## src/rtl/dvs_ravens_pkg.sv

```systemverilog
// Shared definitions for the DVS-to-RAVENS event path: event and packet
// widths, queue depth, the dispatcher FSM state type and chunk helpers.
package dvs_ravens_pkg;

    localparam int unsigned RAVENS_PKT_BITS   = 8;
    localparam int unsigned EVENT_BITS        = 24;
    localparam int unsigned EVENT_QUEUE_DEPTH = 16;

    // An event must split into a whole number of packet chunks.
    localparam bit EVENT_BITS_ALIGNED = ((EVENT_BITS % RAVENS_PKT_BITS) == 0);

    localparam int unsigned N_CHUNKS       = EVENT_BITS / RAVENS_PKT_BITS;
    localparam int unsigned CHUNK_CNT_BITS = (N_CHUNKS > 1) ? $clog2(N_CHUNKS) : 1;

    typedef enum logic [1:0] {
        IDLE    = 2'b00,
        CAPTURE = 2'b01,
        SEND    = 2'b10
    } dispatch_state_e;

    // Most significant chunk of an event word; chunks leave MSB-first.
    function automatic logic [RAVENS_PKT_BITS-1:0] top_chunk(
        input logic [EVENT_BITS-1:0] word
    );
        return word[EVENT_BITS-1 -: RAVENS_PKT_BITS];
    endfunction

endpackage

```

## src/rtl/dvs_event_dispatcher.sv

```systemverilog
// Pops DVS events from the FIFO event queue and streams each one toward
// RAVENS as N_CHUNKS packet chunks, MSB-first, with valid/ready handshaking.
module dvs_event_dispatcher
    import dvs_ravens_pkg::*;
#(
    parameter int unsigned CNT_BITS = 16
) (
    input  logic                       clk,
    input  logic                       rst,
    input  logic                       enable,
    input  logic                       q_empty,
    input  logic                       q_wr_en,
    input  logic [EVENT_BITS-1:0]      q_event,
    output logic                       q_rd_en,
    output logic [RAVENS_PKT_BITS-1:0] pkt_data,
    output logic                       pkt_valid,
    input  logic                       pkt_ready,
    output logic                       pkt_last,
    output logic                       busy,
    output logic [CNT_BITS-1:0]        evt_count
);

    if (!EVENT_BITS_ALIGNED) begin : g_align_check
        $error("EVENT_BITS must be a multiple of RAVENS_PKT_BITS");
    end

    localparam logic [CHUNK_CNT_BITS-1:0] CHUNK_LAST = CHUNK_CNT_BITS'(N_CHUNKS - 1);
    localparam logic [CHUNK_CNT_BITS-1:0] CHUNK_ONE  = CHUNK_CNT_BITS'(1'b1);
    localparam logic [CHUNK_CNT_BITS-1:0] CHUNK_ZERO = CHUNK_CNT_BITS'(1'b0);
    localparam logic [CNT_BITS-1:0]       CNT_MAX    = {CNT_BITS{1'b1}};
    localparam logic [CNT_BITS-1:0]       CNT_ONE    = CNT_BITS'(1'b1);

    dispatch_state_e             state_r;
    dispatch_state_e             state_nxt_s;
    logic [EVENT_BITS-1:0]       shift_r;
    logic [CHUNK_CNT_BITS-1:0]   chunk_cnt_r;
    logic [CNT_BITS-1:0]         evt_count_r;
    logic                        rd_en_s;
    logic                        last_s;
    logic                        xfer_s;

    // Decode of the current chunk position and handshake completion.
    always_comb begin
        last_s = 1'b0;
        xfer_s = 1'b0;
        if (state_r == SEND) begin
            last_s = (chunk_cnt_r == CHUNK_LAST);
            xfer_s = pkt_ready;
        end else begin
            last_s = 1'b0;
            xfer_s = 1'b0;
        end
    end

    // Next-state logic and the pop request; a read only starts from IDLE
    // when the queue has data and is not being written this cycle.
    always_comb begin
        state_nxt_s = state_r;
        rd_en_s     = 1'b0;
        case (state_r)
            IDLE: begin
                if (!rst && enable && !q_empty && !q_wr_en) begin
                    rd_en_s     = 1'b1;
                    state_nxt_s = CAPTURE;
                end else begin
                    rd_en_s     = 1'b0;
                    state_nxt_s = IDLE;
                end
            end
            CAPTURE: begin
                state_nxt_s = SEND;
            end
            SEND: begin
                if (xfer_s && last_s) begin
                    state_nxt_s = IDLE;
                end else begin
                    state_nxt_s = SEND;
                end
            end
            default: begin
                state_nxt_s = IDLE;
            end
        endcase
    end

    // FSM state register; reset abandons any event in flight.
    always_ff @(posedge clk or posedge rst) begin
        if (rst) begin
            state_r <= IDLE;
        end else begin
            state_r <= state_nxt_s;
        end
    end

    // Event shift register and chunk counter: load in CAPTURE, advance one
    // chunk per accepted transfer in SEND.
    always_ff @(posedge clk or posedge rst) begin
        if (rst) begin
            shift_r     <= {EVENT_BITS{1'b0}};
            chunk_cnt_r <= CHUNK_ZERO;
        end else begin
            case (state_r)
                CAPTURE: begin
                    shift_r     <= q_event;
                    chunk_cnt_r <= CHUNK_ZERO;
                end
                SEND: begin
                    if (xfer_s) begin
                        shift_r <= shift_r << RAVENS_PKT_BITS;
                        if (last_s) begin
                            chunk_cnt_r <= CHUNK_ZERO;
                        end else begin
                            chunk_cnt_r <= chunk_cnt_r + CHUNK_ONE;
                        end
                    end else begin
                        shift_r     <= shift_r;
                        chunk_cnt_r <= chunk_cnt_r;
                    end
                end
                default: begin
                    shift_r     <= shift_r;
                    chunk_cnt_r <= chunk_cnt_r;
                end
            endcase
        end
    end

    // Dispatched-event counter; sticks at its maximum instead of wrapping.
    always_ff @(posedge clk or posedge rst) begin
        if (rst) begin
            evt_count_r <= {CNT_BITS{1'b0}};
        end else if (xfer_s && last_s && (evt_count_r != CNT_MAX)) begin
            evt_count_r <= evt_count_r + CNT_ONE;
        end else begin
            evt_count_r <= evt_count_r;
        end
    end

    // Output decode, driven only from the state and datapath registers.
    always_comb begin
        q_rd_en   = rd_en_s;
        pkt_valid = (state_r == SEND);
        pkt_last  = last_s;
        busy      = (state_r != IDLE);
        evt_count = evt_count_r;
        if (state_r == SEND) begin
            pkt_data = top_chunk(shift_r);
        end else begin
            pkt_data = {RAVENS_PKT_BITS{1'b0}};
        end
    end

endmodule

```

## config.mk

```make
export PLATFORM = asap7
export DESIGN_NAME = dvs_event_dispatcher
export DESIGN_NICKNAME = d
export VERILOG_FILES = /design/src/rtl/dvs_ravens_pkg.sv /design/src/rtl/dvs_event_dispatcher.sv
export SDC_FILE = /design/constraint.sdc
export NUM_CORES = 1
export LEC_CHECK = 0
export BUFFER_PORTS_ARGS = -buffer_cell BUFx2_ASAP7_75t_R
export CORE_MARGIN = 0.75
export CORE_UTILIZATION = 45
export CORNER = TC
export CTS_CLUSTER_DIAMETER = 30
export DETAILED_ROUTE_END_ITERATION = 7
export PLACE_DENSITY = 0.71
export SLEW_MARGIN = 10
export SYNTH_ARGS = -nofsm -noshare
export SYNTH_HDL_FRONTEND = slang
export SYNTH_SLANG_ARGS = --single-unit
```

## constraint.sdc

```tcl
# times in ps, capacitances in fF
create_clock -name clk -period 300 [get_ports clk]
set_input_delay 15 -clock clk [delete_from_list [all_inputs] [get_ports clk]]
set_output_delay 15 -clock clk [all_outputs]
set_load 1 [all_outputs]
```

==> impl_metrics.json, run 1 <==
{
  "grt_pass1_vias": 2458,
  "crit_path_cell_trace": "OR4x1, INVx2, AND5x1, AND5x1, XNOR2x1",
  "io_pins": 58,
  "crit_top_cell": "AND5x1",
  "reg2reg_slack_ps": 10,
  "status": "finished, violations left",
  "nets": 392,
  "drt-initial-drc-count": 57,
  "drc": 0,
  "totalWireLength_um": 645,
  "slowest_stage": "DFFASRHQNx1",
  "hold_viol": 2,
  "fin_skew_ps": 5.45,
  "insertion_delay_ps": 55,
  "crit_path_end_kind": "flop",
  "critPathArrivalTime_ps": 327,
  "cts.reportedPaths.clkPinSlew_ps": 39,
  "rr_worst_depth": 5,
  "crit_path_max_incr_delay_ps": 73,
  "r2r_start": "evt_count[2]$_DFFE_PP0P_",
  "synth-seq-area-share_pct": 50.7,
  "grt_pass1_wl_um": 1080,
  "maxCapViolCount": 0,
  "yosysMostFrequentCell": "DFFASRHQNx1",
  "final_antenna_net_count": 0,
  "fmax_mhz": 3450,
  "syn_area_um2": 32.9,
  "setup_tns_ps": 0,
  "yosys.area.top_type": "DFFASRHQNx1",
  "whs_ps": -0.301,
  "dp.final_hpwl_um": 449,
  "cp-start-kind": "flop",
  "post_cts_resized": 0,
  "violations": "hold timing",
  "fp.coreArea_um2": 71.4,
  "cp_top_family": "simple AND/OR/NAND/NOR gates",
  "dr.pass1.iters": 2,
  "drive_gt1_share_pct": 43.0,
  "fin_crit_ps": 290,
  "rows": 31,
  "cts_setup_buffers": 0,
  "synth_cells": 212,
  "dp.cells": 381,
  "n_fill_cell": 416,
  "track_usage_pct": 8.26,
  "setup_viol": 0,
  "die_area_um2": 101,
  "r2r_end": "evt_count[11]$_DFFE_PP0P_",
  "worst_slew_pin_slew_ps": 136,
  "cts_max_path_buffers": 2,
  "htreeDepth": 2,
  "grt_max_degree": 45,
  "root_buffer": "BUFx2",
  "area.growth.synth_to_final_pct": 36.3,
  "yosysUniqueCellTypes": 29,
  "critPathMaxFanout": 4,
  "synth_warnings": 1,
  "slew_headroom_pct": 57.6,
  "ir_worst_vdd_mv": 3.35,
  "start_util_pct": 46.1,
  "slew_violations": 0,
  "finalCritPeriodShare_pct": 96.6,
  "portBuffers": 57,
  "criticalPathCategory": "flop to flop",
  "die_x_um": 10.0,
  "vias": 2507,
  "yosys_register_bits": 44,
  "p_leak_nw": 33.5,
  "ys.flop_type": "DFFASRHQNx1",
  "synthTopCellsByArea": "DFFASRHQNx1, AOI21x1, OA211x2",
  "async_flop_share_pct": 100,
  "cts_sinks": 44,
  "insertedDiodeCount": 0,
  "yosys.area.top_type_share_pct": 50.7,
  "gp_congestion": 0.519,
  "tritoncts": "built",
  "wire_per_inst_um": 1.52,
  "grt_overflow": 0,
  "vias_per_cell": 5.90,
  "rsz0062_at_grt": "no",
  "powerDensity_nw_per_um2": 13700,
  "final_cells": 425,
  "cts_made_buffers": 5,
  "synth_area_per_cell_um2": 0.155,
  "synthTopCellsByCount": "DFFASRHQNx1, INVx1, AOI21x1, NAND2x1, OA211x2",
  "holdCritPathClass": "input port to asynchronous set/reset pin",
  "die_h_um": 10.0,
  "worstPathRequired_ps": 337,
  "worstPathBufferInverterCount": 1
}
[registers in the layout (all words and copies together) (netlist names)]
signal and cells:
chunk_cnt_r 2, state_r 2, shift_r 24, evt_count 16
[power breakdown]
group	switching [mW]	leakage (nW)	internal (mW)
logic	0.138	25.1	0.119
registers	0.0416	7.70	0.229
clock network	0.0534	0.716	0.0346
total	0.233	33.5	0.383
[cell type report]
type / instances / area (um2) / area share, %
Tie cell: 44 / 1.92 / 4.29
Tap cell: 62 / 1.81 / 4.03
Inverter: 33 / 1.52 / 3.38
Multi-Input combinational cell: 125 / 13.9 / 31.1
Timing Repair Buffer: 109 / 8.30 / 18.5
Sequential cell: 44 / 16.7 / 37.2
Clock buffer: 8 / 0.685 / 1.53
[worst max-delay path by stage]
stage                     slack, ps  cells after the start                   endpoint                     start
final                            10                      5  evt_count[11]$_DFFE_PP0P_  evt_count[2]$_DFFE_PP0P_
after global routing              2                      5    shift_r[15]$_DFFE_PP0P_      state_r[0]$_DFF_PP0_
after CTS                        10                      5  evt_count[11]$_DFFE_PP0P_  evt_count[2]$_DFFE_PP0P_
after detailed placement         16                      5  evt_count[14]$_DFFE_PP0P_  evt_count[2]$_DFFE_PP0P_
after global placement           15                      5  evt_count[14]$_DFFE_PP0P_  evt_count[2]$_DFFE_PP0P_
after floorplan                  16                      5  evt_count[11]$_DFFE_PP0P_  evt_count[1]$_DFFE_PP0P_
[worst register-to-register path, stage delays in order, from the launching register on]
cell,delay (ps)
DFFASRHQNx1,73
OR4x1,57
INVx2,21
AND5x1,50
AND5x1,48
XNOR2x1,23
[metrics by stage]
stage	instance area, um2	total power [mW]	utilization (%)	setup WS [ps]	hold slack, ps
2_1_floorplan	34.8	0.459	-	15.7	27.4
3_3_place_gp	41.5	0.522	58.1	15.1	44.7
3_5_place_dp	41.5	0.526	58.1	15.8	44.6
4_1_cts	44.8	0.618	62.8	10.4	2.47
5_1_grt	44.8	0.640	62.8	1.72	0.963
6_report	44.8	0.615	62.8	10.1	-0.301
[metal layers]
metal / global-route usage [%] / vias to the layer above / wire length, um
M6: 0 / 0 / 0
M5: 2.13 / 0 / 21
M2: 17.8 / 1351 / 232
M7: 0 / - / 0
M1: - / 978 / -
M4: 2.78 / 34 / 58
M3: 17.5 / 144 / 332
[logic make-up after synthesis]
logic type / count (synthesis) / synth area share (%)
flops: 44 / 50.7
xor+xnor: 11 / 5.50
buf+inv: 42 / 6.83
simple gates: 62 / 18.9
compound gates: 52 / 17.9
other cells: 1 / 0.133
[layout by cell type (no fill, tap or decap), drive strengths merged]
cell type	n
OR5	2
NOR2	13
AO32	9
AOI21	19
AND2	3
AND4	3
XNOR2	11
OAI21	1
NAND2	19
AO21	5
TIEHI	44
OR2	1
BUF	117
OR4	7
NAND3	1
OA211	16
AND3	5
OA21	2
OR3	3
AND5	5
INV	33
DFFASRHQN	44
[repair_timing]
item / CTS / global route
hold buffers: 36 / 0
setup endpoints to repair: 0 / 0
hold endpoints to repair: 26 / 0
(Power assumes the default switching activity.)
==> run 2: changes to the inputs <==
CORE_MARGIN = default   (was 0.75)
==> impl_metrics.json, run 2 (same netlist as run 1, synthesis figures left out) <==
{
  "cts_sinks": 44,
  "drt-initial-drc-count": 29,
  "area.growth.synth_to_final_pct": 37.2,
  "dr.pass1.iters": 3,
  "critPathArrivalTime_ps": 325,
  "root_buffer": "BUFx2",
  "die_x_um": 10.5,
  "vias_per_cell": 5.95,
  "htreeDepth": 2,
  "clkPwrFrac_pct": 14.1,
  "vias": 2546,
  "crit_path_end_kind": "flop",
  "track_usage_pct": 7.61,
  "grt_overflow": 0,
  "status": "finished, violations left",
  "drive_gt1_share_pct": 43.4,
  "finalCritPeriodShare_pct": 96.5,
  "criticalPathCategory": "flop to flop",
  "worst_slack_ps": 10.5,
  "maxCapViolCount": 0,
  "final_cells": 428,
  "io_pins": 58,
  "fin_skew_ps": 6.17,
  "cts_max_path_buffers": 2,
  "grt_pass1_wl_um": 1090,
  "dp.cells": 384,
  "top_register": "shift_r",
  "slew_violations": 0,
  "dp_slack_ps": 12.3,
  "insertedDiodeCount": 0,
  "p_sw_mw": 0.231,
  "rows": 31,
  "cts_made_buffers": 5,
  "layout_common_cells": "BUFx2, DFFASRHQNx1, TIEHIx1, INVx1",
  "dp.final_hpwl_um": 490,
  "slew_headroom_pct": 54.2,
  "whs_ps": -4.66,
  "powerDensity_nw_per_um2": 13700,
  "p_leak_nw": 34.2,
  "worst_slew_pin_slew_ps": 146,
  "grt_max_degree": 45,
  "layout_commonest_cell": "BUFx2",
  "fp.coreArea_um2": 71.0,
  "drc": 0,
  "cts.reportedPaths.clkPinSlew_ps": 39,
  "largest_reg_flops": 24,
  "tritoncts": "built",
  "die_area_um2": 111,
  "cp-start-kind": "flop",
  "totalWireLength_um": 661,
  "intPower_mw": 0.385,
  "r2r_start": "state_r[0]$_DFF_PP0_",
  "start_util_pct": 46.4,
  "power_frac_comb_pct": 42.0,
  "final_antenna_net_count": 0,
  "setup_viol": 0,
  "setup_tns_ps": 0,
  "nets": 396,
  "violations": "hold timing",
  "fmax_mhz": 3450,
  "wire_per_inst_um": 1.54,
  "cp-startpoint": "state_r[0]$_DFF_PP0_",
  "grt_pass1_vias": 2505,
  "power_frac_seq_pct": 43.9,
  "hold_viol": 3,
  "holdCritPathClass": "input port to asynchronous set/reset pin",
  "die_h_um": 10.5,
  "portBuffers": 57,
  "critPathMaxFanout": 17,
  "insertion_delay_ps": 54,
  "rsz0062_at_grt": "no",
  "ir_worst_vdd_mv": 3.67,
  "worstPathRequired_ps": 335,
  "switching_share_pct": 37.5,
  "gp_congestion": 0.532,
  "fin_crit_ps": 290
}
-- run 2: path summary, 6_finish.rpt --
path,endpoint,slack (ps),cells past startpoint
worst min-delay path,evt_count[9]$_DFFE_PP0P_,-5,3
worst max-delay path,shift_r[11]$_DFFE_PP0P_,10,6
worst min register to register,shift_r[13]$_DFFE_PP0P_,54,1
worst max register to register,shift_r[11]$_DFFE_PP0P_,10,6
min in group clk,state_r[0]$_DFF_PP0_,4,4
max in group asynchronous,state_r[1]$_DFF_PP0_,258,3
-- run 2: through the flow --
stage	util (%)	instance area (um2)	total power, mW	hold WS (ps)
2_1_floorplan	-	34.8	0.459	27.4
4_1_cts	63.4	45.0	0.618	1.21
5_1_grt	63.6	45.1	0.641	1.40
6_report	63.6	45.1	0.617	-4.66
3_5_place_dp	58.8	41.7	0.528	43.8
3_3_place_gp	58.8	41.7	0.523	44.4
-- run 2: metal layers --
layer	wire [um]	vias to the layer above	share of wire (%)	global-route usage, %
M3	348	145	53	16.5
M6	0	0	0	0
M7	0	-	0	0
M5	27	0	4.1	2.28
M4	70	36	11	3.03
M1	-	987	-	-
M2	215	1378	33	15.1
-- run 2: what timing repair did --
item	CTS	global route
hold buffers	36	0
hold endpoints to repair	26	0
endpoints found under the setup margin	0	3
resized for setup	0	1
setup buffers	0	1
-- run 2: area by class of cell --
class	instances	area, um2
fillers	392	25.8
flip-flops and latches	44	16.7
multi-input cells	125	13.9
repair buffers	113	8.65
tie cells	44	1.92
well taps	62	1.81
inverters	33	1.52
clock buffers	7	0.642
-- run 2: power groups by stage --
| stage | combinational, mW | clock (mW) | sequential (mW) |
|---|---|---|---|
| floorplan | 0.183 | 0 | 0.277 |
| global placement | 0.247 | 0 | 0.276 |
| detailed placement | 0.250 | 0 | 0.278 |
| CTS | 0.258 | 0.0882 | 0.272 |
| global route | 0.273 | 0.0933 | 0.275 |
| finish | 0.259 | 0.0868 | 0.271 |
-- run 2: critical path: stages, from the launching register on --
cell         delay (ps)
DFFASRHQNx1          82
BUFx3                33
NAND2x2              15
INVx2                16
AO21x1               52
OA211x2              58
AOI21x1              13
==> run 3: changes to the inputs <==
PLACE_DENSITY = 0.74   (was 0.71)
clock period = 240 ps   (was 300 ps; I/O delays follow)
==> impl_metrics.json, run 3 (same netlist as run 1, synthesis figures left out) <==
{
  "rows": 31,
  "drc": 0,
  "worst_slew_pin_slew_ps": 135,
  "worstPathBufferInverterCount": 0,
  "nets": 435,
  "rr_worst_depth": 5,
  "die_area_um2": 111,
  "worst_slack_ps": -23.6,
  "dr.pass1.iters": 4,
  "cp-start-kind": "flop",
  "root_buffer": "BUFx2",
  "dr_wl_m3_um": 384,
  "fin_crit_ps": 264,
  "hold_viol": 0,
  "grt_overflow": 0,
  "die_h_um": 10.5,
  "die_x_um": 10.5,
  "portBuffers": 57,
  "grt_max_degree": 45,
  "top_register": "shift_r",
  "fp.coreArea_um2": 71.0,
  "htreeDepth": 2,
  "vias_per_cell": 5.87,
  "wl_m4_um": 71,
  "slowest_stage": "DFFASRHQNx1",
  "vias": 2746,
  "violations": "setup timing",
  "drt-initial-drc-count": 41,
  "status": "finished, violations left",
  "start_util_pct": 46.4,
  "criticalPathCategory": "flop to flop",
  "wire_per_inst_um": 1.57,
  "grt_pass1_vias": 2654,
  "cp_top_family": "simple AND/OR/NAND/NOR gates",
  "rsz0062_at_grt": "yes",
  "tritoncts": "built",
  "area.growth.synth_to_final_pct": 52.3,
  "cts_sinks": 44,
  "intPower_mw": 0.563,
  "insertion_delay_ps": 56,
  "setup_viol": 45,
  "layout_commonest_cell": "BUFx2",
  "fmax_mhz": 3790,
  "maxCapViolCount": 0,
  "crit_path_max_incr_delay_ps": 70,
  "critPathArrivalTime_ps": 300,
  "power_frac_comb_pct": 49.0,
  "crit_path_cell_trace": "OR4x1, OR4x2, NAND3x2, OR5x1, XNOR2x1",
  "worstPathRequired_ps": 277,
  "slew_headroom_pct": 57.8,
  "finalCritPeriodShare_pct": 110,
  "critPathMaxFanout": 4,
  "final_cells": 468,
  "layout_common_cells": "BUFx2, BUFx3, DFFASRHQNx1, TIEHIx1, INVx1",
  "dp.final_hpwl_um": 503,
  "setup_tns_ps": -659,
  "ir_worst_vdd_mv": 5.47,
  "cts_max_path_buffers": 2,
  "totalWireLength_um": 737,
  "clkPwrFrac_pct": 12.9,
  "power_frac_seq_pct": 38.1,
  "cts.reportedPaths.clkPinSlew_ps": 41,
  "p_sw_mw": 0.319,
  "switching_share_pct": 36.2,
  "reg2reg_slack_ps": -24,
  "r2r_end": "evt_count[14]$_DFFE_PP0P_",
  "drive_gt1_share_pct": 50.2,
  "final_antenna_net_count": 0,
  "crit_path_end_kind": "flop",
  "wirelength_m2_um": 249,
  "cts_made_buffers": 5,
  "dp_slack_ps": -25.1,
  "grt_pass1_wl_um": 1170,
  "gp_congestion": 0.532,
  "whs_ps": 0.448,
  "fin_skew_ps": 5.98,
  "holdCritPathClass": "input port to asynchronous set/reset pin",
  "io_pins": 58,
  "insertedDiodeCount": 0,
  "slew_violations": 0,
  "powerDensity_nw_per_um2": 17600,
  "p_leak_nw": 43.0,
  "r2r_start": "evt_count[3]$_DFFE_PP0P_",
  "track_usage_pct": 8.17,
  "dp.cells": 403,
  "largest_reg_flops": 24
}
-- run 3: changes by cell type in the layout (fill, tap and decap cells not counted), moves of 2 or more --
cell    before  now
INVx3        0    2
BUFx3       19   55
BUFx6f       0    9
AND5x2       1    4
BUFx2       99   91
AND5x1       4    1
-- run 3: timing repair --
action,CTS,global route
resized for setup,11,13
cloned,2,1
setup endpoints to repair,51,48
pin swaps,12,13
setup buffers,10,6
hold buffers,39,0
endpoints found under the hold margin,27,0
-- run 3: how the worst max path moves through the flow --
| stage | endpoint | slack, ps | cells after the start | start |
|---|---|---|---|---|
| 2_1_floorplan | evt_count[14]$_DFFE_PP0P_ | -37 | 5 | evt_count[5]$_DFFE_PP0P_ |
| 3_3_place_gp | evt_count[14]$_DFFE_PP0P_ | -18 | 5 | evt_count[11]$_DFFE_PP0P_ |
| 3_5_place_dp | evt_count[14]$_DFFE_PP0P_ | -25 | 5 | evt_count[8]$_DFFE_PP0P_ |
| 4_1_cts | evt_count[14]$_DFFE_PP0P_ | -21 | 5 | evt_count[2]$_DFFE_PP0P_ |
| 5_1_grt | pkt_last | -32 | 7 | state_r[1]$_DFF_PP0_ |
| 6_report | evt_count[14]$_DFFE_PP0P_ | -24 | 5 | evt_count[3]$_DFFE_PP0P_ |
-- run 3: final cells by class --
cell class,count,area (um2)
inverter,33,1.55
clock inverter,1,0.0729
tie,44,1.92
timing repair buffer,151,12.8
multi-input combinational,126,14.6
clock buffer,7,0.642
sequential,44,16.7
fill,365,20.9
tap,62,1.81
-- run 3: tightest hold or removal path: cells and delay by family --
kind	cells	cell delay, ps
buffers and inverters	3	86
-- run 3: power by group through the flow --
stage,clock network [mW],logic [mW],registers (mW)
after floorplan,0,0.231,0.346
after global placement,0,0.349,0.343
after detailed placement,0,0.352,0.344
after CTS,0.115,0.410,0.336
after global routing,0.120,0.452,0.341
final,0.114,0.433,0.336
-- run 3: per-stage QoR --
stage / utilization [%] / power, mW / cell area [um2]
final: 70.6 / 0.883 / 50.1
after global routing: 70.6 / 0.914 / 50.1
after CTS: 69.2 / 0.861 / 49.1
after detailed placement: 61.9 / 0.696 / 44.0
after global placement: 61.9 / 0.692 / 44.0
after floorplan: - / 0.577 / 35.2
-- run 3: per-layer routing --
metal  GRT usage [%]  vias up  part of all wire [%]
M5              2.66        0                   4.3
M2              17.0     1478                    34
M3              17.3      163                    52
M4              2.77       37                   9.6
M1                 -     1068                     -
M7                 0        -                     0
M6                 0        0                     0
